===== src/rtl/jpu_pkg.sv =====
// Shared definitions for the JPU operand sequencer: opcode constants,
// instruction field positions, sequencer state encoding and the decoded
// instruction record passed from the decoder to the sequencer.
package jpu_pkg;

  localparam logic [3:0] OPC_NOP    = 4'h0;
  localparam logic [3:0] OPC_LOADI  = 4'h1;
  localparam logic [3:0] OPC_ALU_LO = 4'h2;
  localparam logic [3:0] OPC_ALU_HI = 4'h7;

  localparam int OPC_MSB = 15;
  localparam int OPC_LSB = 12;
  localparam int RD_MSB  = 11;
  localparam int RD_LSB  = 9;
  localparam int RS_MSB  = 8;
  localparam int RS_LSB  = 6;
  localparam int RT_MSB  = 5;
  localparam int RT_LSB  = 3;
  localparam int IMM_MSB = 7;
  localparam int IMM_LSB = 0;

  typedef enum logic [2:0] {
    ST_IDLE    = 3'd0,
    ST_READ_A  = 3'd1,
    ST_READ_B  = 3'd2,
    ST_CAP_B   = 3'd3,
    ST_ALU_REQ = 3'd4,
    ST_WRITE   = 3'd5
  } state_t;

  typedef struct packed {
    logic       is_nop;
    logic       is_loadi;
    logic       is_alu;
    logic       is_illegal;
    logic [2:0] rd;
    logic [2:0] rs;
    logic [2:0] rt;
    logic [7:0] imm8;
    logic [2:0] alu_op;
  } dec_t;

endpackage


===== src/rtl/jpu_instr_decode.sv =====
// Purpose: split a 16-bit instruction word into class flags and fields.
// Latency: purely combinational, zero cycles.
// Backpressure: none; the caller decides when the decoded word is used.
// Ports: i_instr (raw instruction word), o_dec (decoded record, dec_t).
module jpu_instr_decode
  import jpu_pkg::*;
(
  input  logic [15:0] i_instr,
  output dec_t        o_dec
);

  logic [3:0] w_opc;

  always_comb begin
    w_opc            = i_instr[OPC_MSB:OPC_LSB];
    o_dec            = '0;
    o_dec.is_nop     = (w_opc == OPC_NOP);
    o_dec.is_loadi   = (w_opc == OPC_LOADI);
    o_dec.is_alu     = (w_opc >= OPC_ALU_LO) && (w_opc <= OPC_ALU_HI);
    o_dec.is_illegal = !(o_dec.is_nop || o_dec.is_loadi || o_dec.is_alu);
    o_dec.rd         = i_instr[RD_MSB:RD_LSB];
    o_dec.rs         = i_instr[RS_MSB:RS_LSB];
    o_dec.rt         = i_instr[RT_MSB:RT_LSB];
    o_dec.imm8       = i_instr[IMM_MSB:IMM_LSB];
    o_dec.alu_op     = w_opc[2:0];
  end

endmodule


===== src/rtl/jpu_operand_seq.sv =====
// Purpose: sequence one instruction at a time through RF reads, ALU request and RF write-back.
// Latency: ALU op accepted at edge 0 writes in cycle 5 (ALU ready at once); LOADI writes in cycle 1; NOP retires at accept.
// Backpressure: instr_ready only in IDLE; ALU_REQ holds its request until alu_ready or the wait limit expires.
// Ports: instr_valid/instr_ready/instr (instruction in), rf_* (register file), alu_* (ALU handshake),
//        err (illegal opcode / ALU timeout pulse), retire_count (retired instructions).
module jpu_operand_seq
  import jpu_pkg::*;
#(
  parameter int unsigned TIMEOUT_CYCLES = 255
) (
  input  logic        clock,
  input  logic        reset_n,
  input  logic        instr_valid,
  output logic        instr_ready,
  input  logic [15:0] instr,
  output logic        rf_enable_read,
  output logic        rf_enable_write,
  output logic [2:0]  rf_addr,
  output logic [15:0] rf_wdata,
  input  logic [15:0] rf_rdata,
  output logic        alu_valid,
  output logic [2:0]  alu_op,
  output logic [15:0] alu_a,
  output logic [15:0] alu_b,
  input  logic        alu_ready,
  input  logic [15:0] alu_result,
  output logic        err,
  output logic [15:0] retire_count
);

  // Value of the wait counter during the last ALU_REQ cycle that is allowed.
  localparam logic [7:0] TO_LAST = 8'(TIMEOUT_CYCLES - 1);

  state_t      r_state;
  state_t      w_next;
  dec_t        w_dec;
  logic        w_accept;
  logic        w_timeout;
  logic        w_retire;
  // Keeps instr_ready low while reset is asserted and rises on the first edge after release.
  logic        r_rdy_en;
  logic        r_err;
  logic [2:0]  r_rd;
  logic [2:0]  r_rs;
  logic [2:0]  r_rt;
  logic [2:0]  r_alu_op;
  logic [15:0] r_op_a;
  logic [15:0] r_op_b;
  logic [15:0] r_result;
  logic [15:0] r_retire;
  logic [7:0]  r_wait;

  jpu_instr_decode u_decode (
    .i_instr (instr),
    .o_dec   (w_dec)
  );

  always_comb begin
    w_next    = r_state;
    w_accept  = (r_state == ST_IDLE) && r_rdy_en && instr_valid;
    w_timeout = (r_state == ST_ALU_REQ) && !alu_ready &&
                (TIMEOUT_CYCLES != 0) && (r_wait == TO_LAST);
    w_retire  = (w_accept && w_dec.is_nop) || (r_state == ST_WRITE);
    unique case (r_state)
      ST_IDLE: begin
        if (w_accept && w_dec.is_loadi) begin
          w_next = ST_WRITE;
        end else if (w_accept && w_dec.is_alu) begin
          w_next = ST_READ_A;
        end
      end
      ST_READ_A:  w_next = ST_READ_B;
      ST_READ_B:  w_next = ST_CAP_B;
      ST_CAP_B:   w_next = ST_ALU_REQ;
      ST_ALU_REQ: begin
        if (alu_ready) begin
          w_next = ST_WRITE;
        end else if (w_timeout) begin
          w_next = ST_IDLE;
        end
      end
      ST_WRITE:   w_next = ST_IDLE;
      default:    w_next = ST_IDLE;
    endcase
  end

  always_ff @(posedge clock or negedge reset_n) begin
    if (!reset_n) begin
      r_state  <= ST_IDLE;
      r_rdy_en <= 1'b0;
      r_err    <= 1'b0;
      r_rd     <= '0;
      r_rs     <= '0;
      r_rt     <= '0;
      r_alu_op <= '0;
      r_op_a   <= '0;
      r_op_b   <= '0;
      r_result <= '0;
      r_retire <= '0;
      r_wait   <= '0;
    end else begin
      r_state  <= w_next;
      r_rdy_en <= 1'b1;
      r_err    <= (w_accept && w_dec.is_illegal) || w_timeout;
      if (w_accept) begin
        r_rd     <= w_dec.rd;
        r_rs     <= w_dec.rs;
        r_rt     <= w_dec.rt;
        r_alu_op <= w_dec.alu_op;
        if (w_dec.is_loadi) begin
          r_result <= {8'h00, w_dec.imm8};
        end
      end
      // Read data lags its strobe by one cycle: rs data arrives in READ_B, rt data in CAP_B.
      if (r_state == ST_READ_B) begin
        r_op_a <= rf_rdata;
      end
      if (r_state == ST_CAP_B) begin
        r_op_b <= rf_rdata;
        r_wait <= '0;
      end
      if (r_state == ST_ALU_REQ) begin
        r_wait <= r_wait + 8'd1;
        if (alu_ready) begin
          r_result <= alu_result;
        end
      end
      if (w_retire) begin
        r_retire <= r_retire + 16'd1;
      end
    end
  end

  // Outputs come only from registered state and fields; idle buses are forced to zero.
  always_comb begin
    instr_ready     = (r_state == ST_IDLE) && r_rdy_en;
    rf_enable_read  = (r_state == ST_READ_A) || (r_state == ST_READ_B);
    rf_enable_write = (r_state == ST_WRITE);
    rf_addr         = '0;
    rf_wdata        = '0;
    alu_valid       = (r_state == ST_ALU_REQ);
    alu_op          = '0;
    alu_a           = '0;
    alu_b           = '0;
    unique case (r_state)
      ST_READ_A:  rf_addr = r_rs;
      ST_READ_B:  rf_addr = r_rt;
      ST_WRITE: begin
        rf_addr  = r_rd;
        rf_wdata = r_result;
      end
      ST_ALU_REQ: begin
        alu_op = r_alu_op;
        alu_a  = r_op_a;
        alu_b  = r_op_b;
      end
      default: ;
    endcase
    err          = r_err;
    retire_count = r_retire;
  end

endmodule


===== config.mk =====
export PLATFORM = asap7
export DESIGN_NAME = jpu_operand_seq
export DESIGN_NICKNAME = d
export VERILOG_FILES = /design/src/rtl/jpu_pkg.sv /design/src/rtl/jpu_instr_decode.sv /design/src/rtl/jpu_operand_seq.sv
export SDC_FILE = /design/constraint.sdc
export NUM_CORES = 1
export LEC_CHECK = 0
export BUFFER_PORTS_ARGS = -buffer_cell BUFx2_ASAP7_75t_R
export CORE_MARGIN = 1
export CORE_UTILIZATION = 26
export CORNER = TC
export DETAILED_ROUTE_END_ITERATION = 7
export PLACE_DENSITY_LB_ADDON = 0.25
export SLEW_MARGIN = 20
export SYNTH_ARGS = -nofsm -noshare
export SYNTH_HDL_FRONTEND = slang
export SYNTH_SLANG_ARGS = --single-unit

===== constraint.sdc =====
# times in ps, capacitances in fF
create_clock -name clock -period 330 [get_ports clock]
set_clock_uncertainty 15 [all_clocks]
set_input_delay 16.5 -clock clock [delete_from_list [all_inputs] [get_ports clock]]
set_output_delay 16.5 -clock clock [all_outputs]
set_load 1 [all_outputs]

===== asap7_excerpts/config.mk =====
# From asap7/config.mk (excerpt)
# A value set with ?= is a default, which the design's own settings replace.
export DONT_USE_CELLS          = *x1p*_ASAP7* *xp*_ASAP7*
export DONT_USE_CELLS          += SDF* ICG*
export IO_PLACER_H             ?= M4
export IO_PLACER_V             ?= M5
export PLACE_DENSITY ?= 0.60
export MIN_ROUTING_LAYER       ?= M2
export MIN_CLK_ROUTING_LAYER   ?= M4
export MAX_ROUTING_LAYER       ?= M7

===== asap7_excerpts/tech.lef =====
# From asap7/lef/asap7_tech_1x_201209.lef (excerpt)
LAYER M1
  TYPE ROUTING ;
  DIRECTION VERTICAL ;
  PITCH 0.036 ;
  WIDTH 0.018 ;
END M1
LAYER M2
  TYPE ROUTING ;
  DIRECTION HORIZONTAL ;
  WIDTH 0.018 ;
  PITCH 0.045 0.036 ;
END M2
LAYER M3
  TYPE ROUTING ;
  DIRECTION VERTICAL ;
  PITCH 0.036 ;
  WIDTH 0.018 ;
END M3
LAYER M4
  TYPE ROUTING ;
  DIRECTION HORIZONTAL ;
  PITCH 0.048 ;
  WIDTH 0.024 ;
END M4
LAYER M5
  TYPE ROUTING ;
  DIRECTION VERTICAL ;
  PITCH 0.048 ;
  WIDTH 0.024 ;
END M5
LAYER M6
  TYPE ROUTING ;
  DIRECTION HORIZONTAL ;
  PITCH 0.064 ;
  WIDTH 0.032 ;
END M6
LAYER M7
  TYPE ROUTING ;
  DIRECTION VERTICAL ;
  PITCH 0.064 ;
  WIDTH 0.032 ;
  TYPE ROUTING ;
  DIRECTION VERTICAL ;
END M7
# From asap7/lef/asap7sc7p5t_28_R_1x_220121a.lef (excerpt)
SITE asap7sc7p5t
  CLASS CORE ;
  SIZE 0.054 BY 0.270 ;
END asap7sc7p5t

===== asap7_excerpts/setRC.tcl =====
# From asap7/setRC.tcl (excerpt)
# kohm/um and fF/um, for estimates until the routed wires are extracted.
set_layer_rc -layer M2 -resistance 4.62311E-02 -capacitance 1.84542E-01
set_layer_rc -layer M3 -resistance 3.63251E-02 -capacitance 1.53955E-01
set_layer_rc -layer M4 -resistance 2.03083E-02 -capacitance 1.89434E-01
set_layer_rc -layer M5 -resistance 1.93005E-02 -capacitance 1.71593E-01
set_layer_rc -layer M6 -resistance 1.18619E-02 -capacitance 1.76146E-01
set_layer_rc -layer M7 -resistance 1.25311E-02 -capacitance 1.47030E-01
set_wire_rc -signal -resistance 3.23151E-02 -capacitance 1.73323E-01
set_wire_rc -clock -resistance 5.13971E-02 -capacitance 1.44549E-01

===== asap7_excerpts/cells.lib =====
/* Excerpt of the cell library that the flow read, with its values unchanged. It holds, for a
   selection of cell families, the type with the most total area after synthesis. Some cells of the
   worst setup path after synthesis are included. Some of that path's arcs have their delay table,
   with only the index points near the path's slews and loads. All files have the units and
   conditions of the first. Everything else is left out. */
/* asap7/lib/NLDM/asap7sc7p5t_AO_RVT_TT_nldm_211120.lib.gz */
library (asap7sc7p5t_AO_RVT_TT_nldm_211120) {
  delay_model : table_lookup;
  capacitive_load_unit (1,ff);
  leakage_power_unit : "1pW";
  time_unit : "1ps";
  voltage_unit : "1V";
  nom_temperature : 25;
  nom_voltage : 0.7;
  operating_conditions (PVT_0P7V_25C) {
    process : 1;
    temperature : 25;
    voltage : 0.7;
  }
  lu_table_template (delay_template_7x7_x1) {
    variable_1 : input_net_transition;
    variable_2 : total_output_net_capacitance;
  }
  cell (AO21x1_ASAP7_75t_R) {
    area : 0.08748;
    leakage_power () {
      value : 121.333;
    }
    pin (Y) {
      direction : output;
      function : "(A1 * A2) + (B)";
    }
    pin (A1) {
      direction : input;
      capacitance : 0.556025;
    }
    pin (A2) {
      direction : input;
      capacitance : 0.57002;
    }
    pin (B) {
      direction : input;
      capacitance : 0.570737;
    }
  }
  cell (AOI21x1_ASAP7_75t_R) {
    area : 0.11664;
    pin (Y) {
      direction : output;
      function : "(!A1 * !B) + (!A2 * !B)";
      timing () {
        related_pin : "A1";
        timing_sense : negative_unate;
        timing_type : combinational;
        cell_fall (delay_template_7x7_x1) {
          index_1 ("20, 40");
          index_2 ("0.36, 0.72, 1.44");
          values ( \
            "10.8871, 12.3065, 14.8763", \
            "13.9507, 15.9235, 19.3821" \
          );
        }
      }
    }
    pin (A1) {
      direction : input;
      capacitance : 1.11252;
    }
    pin (A2) {
      direction : input;
      capacitance : 0.963289;
    }
    pin (B) {
      direction : input;
      capacitance : 1.13437;
    }
  }
}
/* asap7/lib/NLDM/asap7sc7p5t_INVBUF_RVT_TT_nldm_220122.lib.gz */
library (asap7sc7p5t_INVBUF_RVT_TT_nldm_211120) {
  lu_table_template (delay_template_7x7_x1) {
    variable_1 : input_net_transition;
    variable_2 : total_output_net_capacitance;
  }
  cell (BUFx3_ASAP7_75t_R) {
    area : 0.08748;
    pin (Y) {
      direction : output;
      function : "A";
      timing () {
        related_pin : "A";
        timing_sense : positive_unate;
        timing_type : combinational;
        cell_rise (delay_template_7x7_x1) {
          index_1 ("10, 20, 40, 80");
          index_2 ("5.76, 11.52");
          values ( \
            "23.7218, 31.6066", \
            "26.961, 34.7612", \
            "32.3295, 40.228", \
            "39.5581, 47.4627" \
          );
        }
      }
    }
    pin (A) {
      direction : input;
      capacitance : 0.62959;
    }
  }
  cell (INVx2_ASAP7_75t_R) {
    area : 0.05832;
    pin (Y) {
      direction : output;
      function : "!A";
      timing () {
        related_pin : "A";
        timing_sense : negative_unate;
        timing_type : combinational;
        cell_rise (delay_template_7x7_x1) {
          index_1 ("10, 20, 40");
          index_2 ("2.88, 5.76, 11.52");
          values ( \
            "11.1874, 16.9408, 28.3718", \
            "14.8192, 20.7805, 32.1129", \
            "20.0835, 27.8112, 39.6002" \
          );
        }
      }
    }
    pin (A) {
      direction : input;
      capacitance : 1.19281;
    }
  }
}
/* asap7/lib/NLDM/asap7sc7p5t_OA_RVT_TT_nldm_211120.lib.gz */
library (asap7sc7p5t_OA_RVT_TT_nldm_211120) {
  lu_table_template (delay_template_7x7_x1) {
    variable_1 : input_net_transition;
    variable_2 : total_output_net_capacitance;
  }
  cell (OAI21x1_ASAP7_75t_R) {
    area : 0.11664;
    pin (Y) {
      direction : output;
      function : "(!A1 * !A2) + (!B)";
      timing () {
        related_pin : "A2";
        timing_sense : negative_unate;
        timing_type : combinational;
        cell_rise (delay_template_7x7_x1) {
          index_1 ("10, 20, 40");
          index_2 ("0.72, 1.44, 2.88");
          values ( \
            "11.6909, 14.5349, 20.1832", \
            "14.1583, 17.2087, 22.8561", \
            "17.7709, 21.4119, 27.9083" \
          );
        }
      }
    }
    pin (A1) {
      direction : input;
      capacitance : 1.1124;
    }
    pin (A2) {
      direction : input;
      capacitance : 0.952497;
    }
    pin (B) {
      direction : input;
      capacitance : 1.25069;
    }
  }
}
/* asap7/lib/NLDM/asap7sc7p5t_SEQ_RVT_TT_nldm_220123.lib */
library (asap7sc7p5t_SEQ_RVT_TT_nldm_220123) {
  lu_table_template (delay_template_7x7) {
    variable_1 : input_net_transition;
    variable_2 : total_output_net_capacitance;
  }
  cell (DFFASRHQNx1_ASAP7_75t_R) {
    area : 0.37908;
    leakage_power () {
      value : 288.555;
    }
    pin (QN) {
      direction : output;
      function : "IQN";
      timing () {
        related_pin : "CLK";
        timing_sense : non_unate;
        timing_type : rising_edge;
        cell_rise (delay_template_7x7) {
          index_1 ("5, 10");
          index_2 ("1.44, 2.88, 5.76, 11.52");
          values ( \
            "56.4726, 65.0016, 79.1087, 103.387", \
            "58.1956, 66.7304, 80.8384, 105.117" \
          );
        }
      }
    }
    pin (CLK) {
      direction : input;
      capacitance : 0.462899;
    }
    pin (D) {
      direction : input;
      capacitance : 0.561679;
    }
    pin (RESETN) {
      direction : input;
      capacitance : 0.73979;
    }
    pin (SETN) {
      direction : input;
      capacitance : 1.07945;
    }
    ff (IQN,IQNN) {
      clear : "!SETN";
      clocked_on : "CLK";
      next_state : "!D";
      preset : "!RESETN";
    }
  }
}
/* asap7/lib/NLDM/asap7sc7p5t_SIMPLE_RVT_TT_nldm_211120.lib.gz */
library (asap7sc7p5t_SIMPLE_RVT_TT_nldm_211120) {
  lu_table_template (delay_template_7x7_x1) {
    variable_1 : input_net_transition;
    variable_2 : total_output_net_capacitance;
  }
  cell (NOR2x1_ASAP7_75t_R) {
    area : 0.08748;
    leakage_power () {
      value : 82.0628;
    }
    pin (Y) {
      direction : output;
      function : "(!A * !B)";
    }
    pin (A) {
      direction : input;
      capacitance : 1.00136;
    }
    pin (B) {
      direction : input;
      capacitance : 1.01718;
    }
  }
  cell (OR3x1_ASAP7_75t_R) {
    area : 0.08748;
    pin (Y) {
      direction : output;
      function : "(A) + (B) + (C)";
      timing () {
        related_pin : "B";
        timing_sense : positive_unate;
        timing_type : combinational;
        cell_fall (delay_template_7x7_x1) {
          index_1 ("10, 20, 40, 80");
          index_2 ("0.72, 1.44");
          values ( \
            "28.5706, 32.1562", \
            "30.9661, 34.5532", \
            "35.4464, 39.0772", \
            "42.1911, 46.0072" \
          );
        }
      }
    }
    pin (A) {
      direction : input;
      capacitance : 0.591509;
    }
    pin (B) {
      direction : input;
      capacitance : 0.553062;
    }
    pin (C) {
      direction : input;
      capacitance : 0.553348;
    }
  }
}

==> Use of the excerpt's cells after synthesis <==
{ "synth_cells_by_type": {"columns": ["cell_type", "n", "total_area_um2"], "rows": [
  ["DFFASRHQNx1", 89, 33.738],
  ["NOR2x1", 107, 9.360],
  ["AO21x1", 58, 5.074],
  ["OR3x1", 20, 1.750],
  ["OAI21x1", 8, 0.933],
  ["AOI21x1", 3, 0.350],
  ["BUFx3", 3, 0.262],
  ["INVx2", 1, 0.058],
  ["types not in the excerpt (22)", 145, 13.749],
  ["total", 434, 65.275]
]} }

==> Cell delays on the worst setup path before layout <==
No wires, ideal clock.
{ "synth_path_start": {"path_kind": "reg-to-reg", "launch_clk_at_ps": 0.0} }
{ "synth_arcs": {"columns": ["cell_type", "arc", "edge_in_out", "in_slew_ps", "fanout", "load_fF", "arc_delay_ps", "out_arrival_ps"], "rows": [
  ["DFFASRHQNx1", "CLK -> QN", "rise -> rise", 0.0, 4, 4.74, 72.4, 72.4],
  ["INVx1", "A -> Y", "rise -> fall", 54.7, 5, 3.14, 28.8, 101.2],
  ["OR3x1", "B -> Y", "fall -> fall", 32.9, 1, 0.63, 33.4, 134.6],
  ["BUFx3", "A -> Y", "fall -> fall", 11.8, 7, 4.91, 23.9, 158.4],
  ["INVx2", "A -> Y", "fall -> rise", 15.7, 5, 4.00, 15.5, 174.0],
  ["BUFx2", "A -> Y", "rise -> rise", 20.7, 10, 5.23, 30.6, 204.6],
  ["BUFx3", "A -> Y", "rise -> rise", 26.7, 10, 5.84, 28.9, 233.4],
  ["AOI21x1", "A1 -> Y", "rise -> fall", 21.5, 1, 0.95, 13.4, 246.9],
  ["OAI21x1", "A2 -> Y", "fall -> rise", 19.6, 1, 0.56, 13.4, 260.3]
]} }
{ "synth_path_end": {"t_arrival_ps": 260.3, "t_required_ps": 287.0, "slack_ps": 26.8} }

==> flow_summary.toml <==
[timing]
slew_headroom = 0.565
max_freq_ghz = 3.10
timing.final.crit_period_ps = 323
layout_worst_path_cycle_share = 0.978
rsz0062_at_grt = "true"
setup_viol = 0
worst_pin_slew_ps = 139
final_max_slew_viol_count = 0
number_of_endpoints_with_negative_hold_slack_in_the_final_report = 0

[clocking]
number_of_sinks_handled_by_clock_tree_synthesis = 89
cts-buffers-inserted = 9
cts_tree = "built"
ctsRootBufferMaster = "BUFx4"
cts.path.max_buffers = 2
htree_num_levels = 3
clkTransAtPathRegs_ps = 28
insertion_delay_ps = 66

[job]
max_cap_violations = 0

[place]
port_buffers = 126
dpl.hpwl_um = 1090
gp_routability_congestion = 0.519

[synthesis]
synthesized_area_fraction_occupied_by_ao_oa_aoi_and_oai_cells = 0.158
yosys_warnings = 1
netlist_area_um2 = 65.3
synth_ff_type = "DFFASRHQNx1"
synth.ff_latch_count = 89
postSynthCellCount = 434
synth_comb_area_leader = "simple AND/OR/NAND/NOR gates"
netlist-cell-type-count = 30
post_synth_and_or_nand_nor_area_fraction = 0.229
post_synth.cell_area_avg_um2 = 0.150
synth-async-reset-ratio = 1.00
post_synth_main_area_contributors = "DFFASRHQNx1 52%, NOR2x1 14%, AO21x1 7.8%"
synth_area_leader_cell = "DFFASRHQNx1"
synthDominantCellAreaShare = 0.517
synthXorXnorAreaFrac = 0.0377
sequential_to_total_area_share_from_yosys_stat = 0.517
yosys.area_share.adder = 0

[power_and_ir_drop]
p_leak_nw = 68.9
p_total_mw = 1.46
power.clock.fraction = 0.137
vdd_ir_drop_max_mv = 3.37
share_seq_of_total_power = 0.407
power_frac_comb = 0.457
internal_power_mw = 0.942
pwr_density_cell_nw_per_um2 = 15400
switchingPower_mw = 0.519
power.switching_fraction = 0.355

[setup_path]
setup.worst_path.start_class = "flop"
data_arrival_time_at_the_worst_slack_endpoint_ps = 291
worst-r2r-cell-count = 8
crit_fanout = 12
worst_path_largest_cell_delay_ps = 69
rr_startpoint = "r_state[2]"
worst-r2r-setup-slack_ps = 9
timing.critical_path.slowest_stage_cell = "DFFASRHQNx1"
worstSetupPathType = "flop to output pin"
timing.critical_path.to_type = "output pin"
critPathRequiredTime_ps = 299
crit_path_from = "r_state[0]"
kind_of_cell_adding_the_most_delay_to_the_critical_path = "buffers and inverters"
timing.rr.end = "r_result[4]"
critical_path_cell_sequence = "INVx1, OR3x1, INVx2, BUFx3, BUFx2"
buffers_inverters_on_critical_path = 4

[floorplan]
chipWidth_um = 17.8
floorplan.rows = 58
coreArea_um2 = 247
chipHeight_um = 17.8
io_pins = 127
die-area_um2 = 318
initial_utilization = 0.264

[routing]
post_drt_wl_per_cell_um = 1.72
route.detailed.vias_per_inst = 5.81
remaining_drc_errors = 0
detailedRoute.firstPassIterationCount = 4
via_count = 5424
drtIter0Drc = 80
post_drt_antenna_nets = 0
route.final.wire_length_um = 1600

[run_status]
run_status = "finished clean"

[cells_and_area]
leading_cell_types_in_the_layout_fill_and_taps_excluded = "290 x BUFx2, 107 x NOR2x1, 90 x TIEHIx1, 89 x DFFASRHQNx1, 58 x AO21x1"
mostFrequentLayoutCell = "BUFx2"
nNetsFinal = 864
postLayoutCoreUtil = 0.385
num_antenna_cells = 0
layout-area-overhead-vs-synth_pct = 45.6
share_of_cells_above_drive_strength_1 = 0.448

[global_route]
grt_pass1_wl_um = 2590
grt_start_max_net_pins = 62
overflow = 0
first_global_vias = 5432
grt_util_all_layers = 0.0618

[min_path]
min_path_cells = 5
hp-start = "alu_result[2]"
worst_hold_path_type = "input port to flop"
worst_hold_path.endpoint = "r_result[2]"
## worst min-delay path, cell delays in order
cell    delay [ps]
BUFx2           15
BUFx2           17
BUFx2           17
AO21x1          20
BUFx2           18
## final cells by class
cell class | count | area, µm²
Inverter | 37 | 1.63
Fill cell | 1263 | 152
Tap cell | 116 | 3.38
Clock buffer | 13 | 1.55
Timing Repair Buffer | 304 | 22.8
Clock inverter | 3 | 0.262
Tie cell | 90 | 3.94
Multi-Input combinational cell | 281 | 27.7
Sequential cell | 89 | 33.7
## per-layer routing
metal | vias to the layer above | track usage | share of wire | wire [µm]
M7 | - | 0 | 0 | 0
M6 | 0 | 0 | 0 | 0
M5 | 0 | 0.0186 | 0.036 | 57
M4 | 73 | 0.0225 | 0.079 | 127
M3 | 272 | 0.124 | 0.49 | 781
M2 | 2982 | 0.138 | 0.40 | 636
M1 | 2097 | - | - | -
## how the worst max path moves through the flow
stage	endpoint	slack, ps	cells after the start
finish	alu_valid	7	5
detailed placement	r_result[2]	17	6
floorplan	r_wait[7]	27	8
CTS	alu_a[2]	6	5
global placement	retire_count[15]	23	5
global route	alu_a[3]	-6	5
## cells in the mapped netlist, types with 2 or more instances
library cell and number:
OR2x2 5, OAI21x1 8, AO21x1 58, NOR2x1 107
OR4x1 11, DFFASRHQNx1 89, OA211x2 6, OR3x1 20
INVx1 36, BUFx2 20, AO221x1 2, NAND2x1 4
AO32x1 8, BUFx6f 3, OA21x2 10, AOI21x1 3
XNOR2x1 4, OA22x2 3, OR5x1 5, AND2x2 7
AND3x1 2, OAI22x1 3, BUFx3 3, XNOR2x2 11
## registers in the layout, summed over array words and instances, names as in the netlist
| name | flops |
|---|---|
| err | 1 |
| r_alu_op | 3 |
| r_op_a | 16 |
| r_op_b | 16 |
| r_rd | 3 |
| r_rdy_en | 1 |
| r_result | 16 |
| r_rs | 3 |
| r_rt | 3 |
| r_state | 3 |
| r_wait | 8 |
| retire_count | 16 |
## kinds of logic (layout without fill, tap and decap cells)
logic type	after synthesis	after routing
buffers and inverters	63	357
DFF	89	89
other	1	90
xor gates and xnor gates	15	15
and+or+nand+nor	164	164
AOI/OAI and AO/OA	102	102
## what timing repair did
item | in CTS | in global routing
endpoints found under the setup margin | 56 | 42
setup buffers | 3 | 1
hold endpoints to repair | 89 | 20
hold buffers | 154 | 10
resized for setup | 3 | 2
## power by group through the flow
stage	clock [mW]	sequential, mW	combinational, mW
floorplan	0	0.592	0.435
CTS	0.206	0.594	0.662
global placement	0	0.607	0.528
global route	0.214	0.602	0.704
finish	0.200	0.594	0.668
detailed placement	0	0.608	0.531
## stage by stage
step                      setup TNS [ps]  hold slack, ps  area, µm²  setup slack (ps)  cells
after floorplan                        0           -19.7       69.2              26.8    523
after global placement                 0            16.7       80.8              22.7    749
after detailed placement               0            17.1       80.8              17.4    749
after CTS                              0           -10.9       94.1              6.27    922
after global routing               -63.9           0.122       95.0             -5.88    933
final                                  0            3.62       95.0              7.22    933
Note: power is estimated with default switching activity, not from simulation.
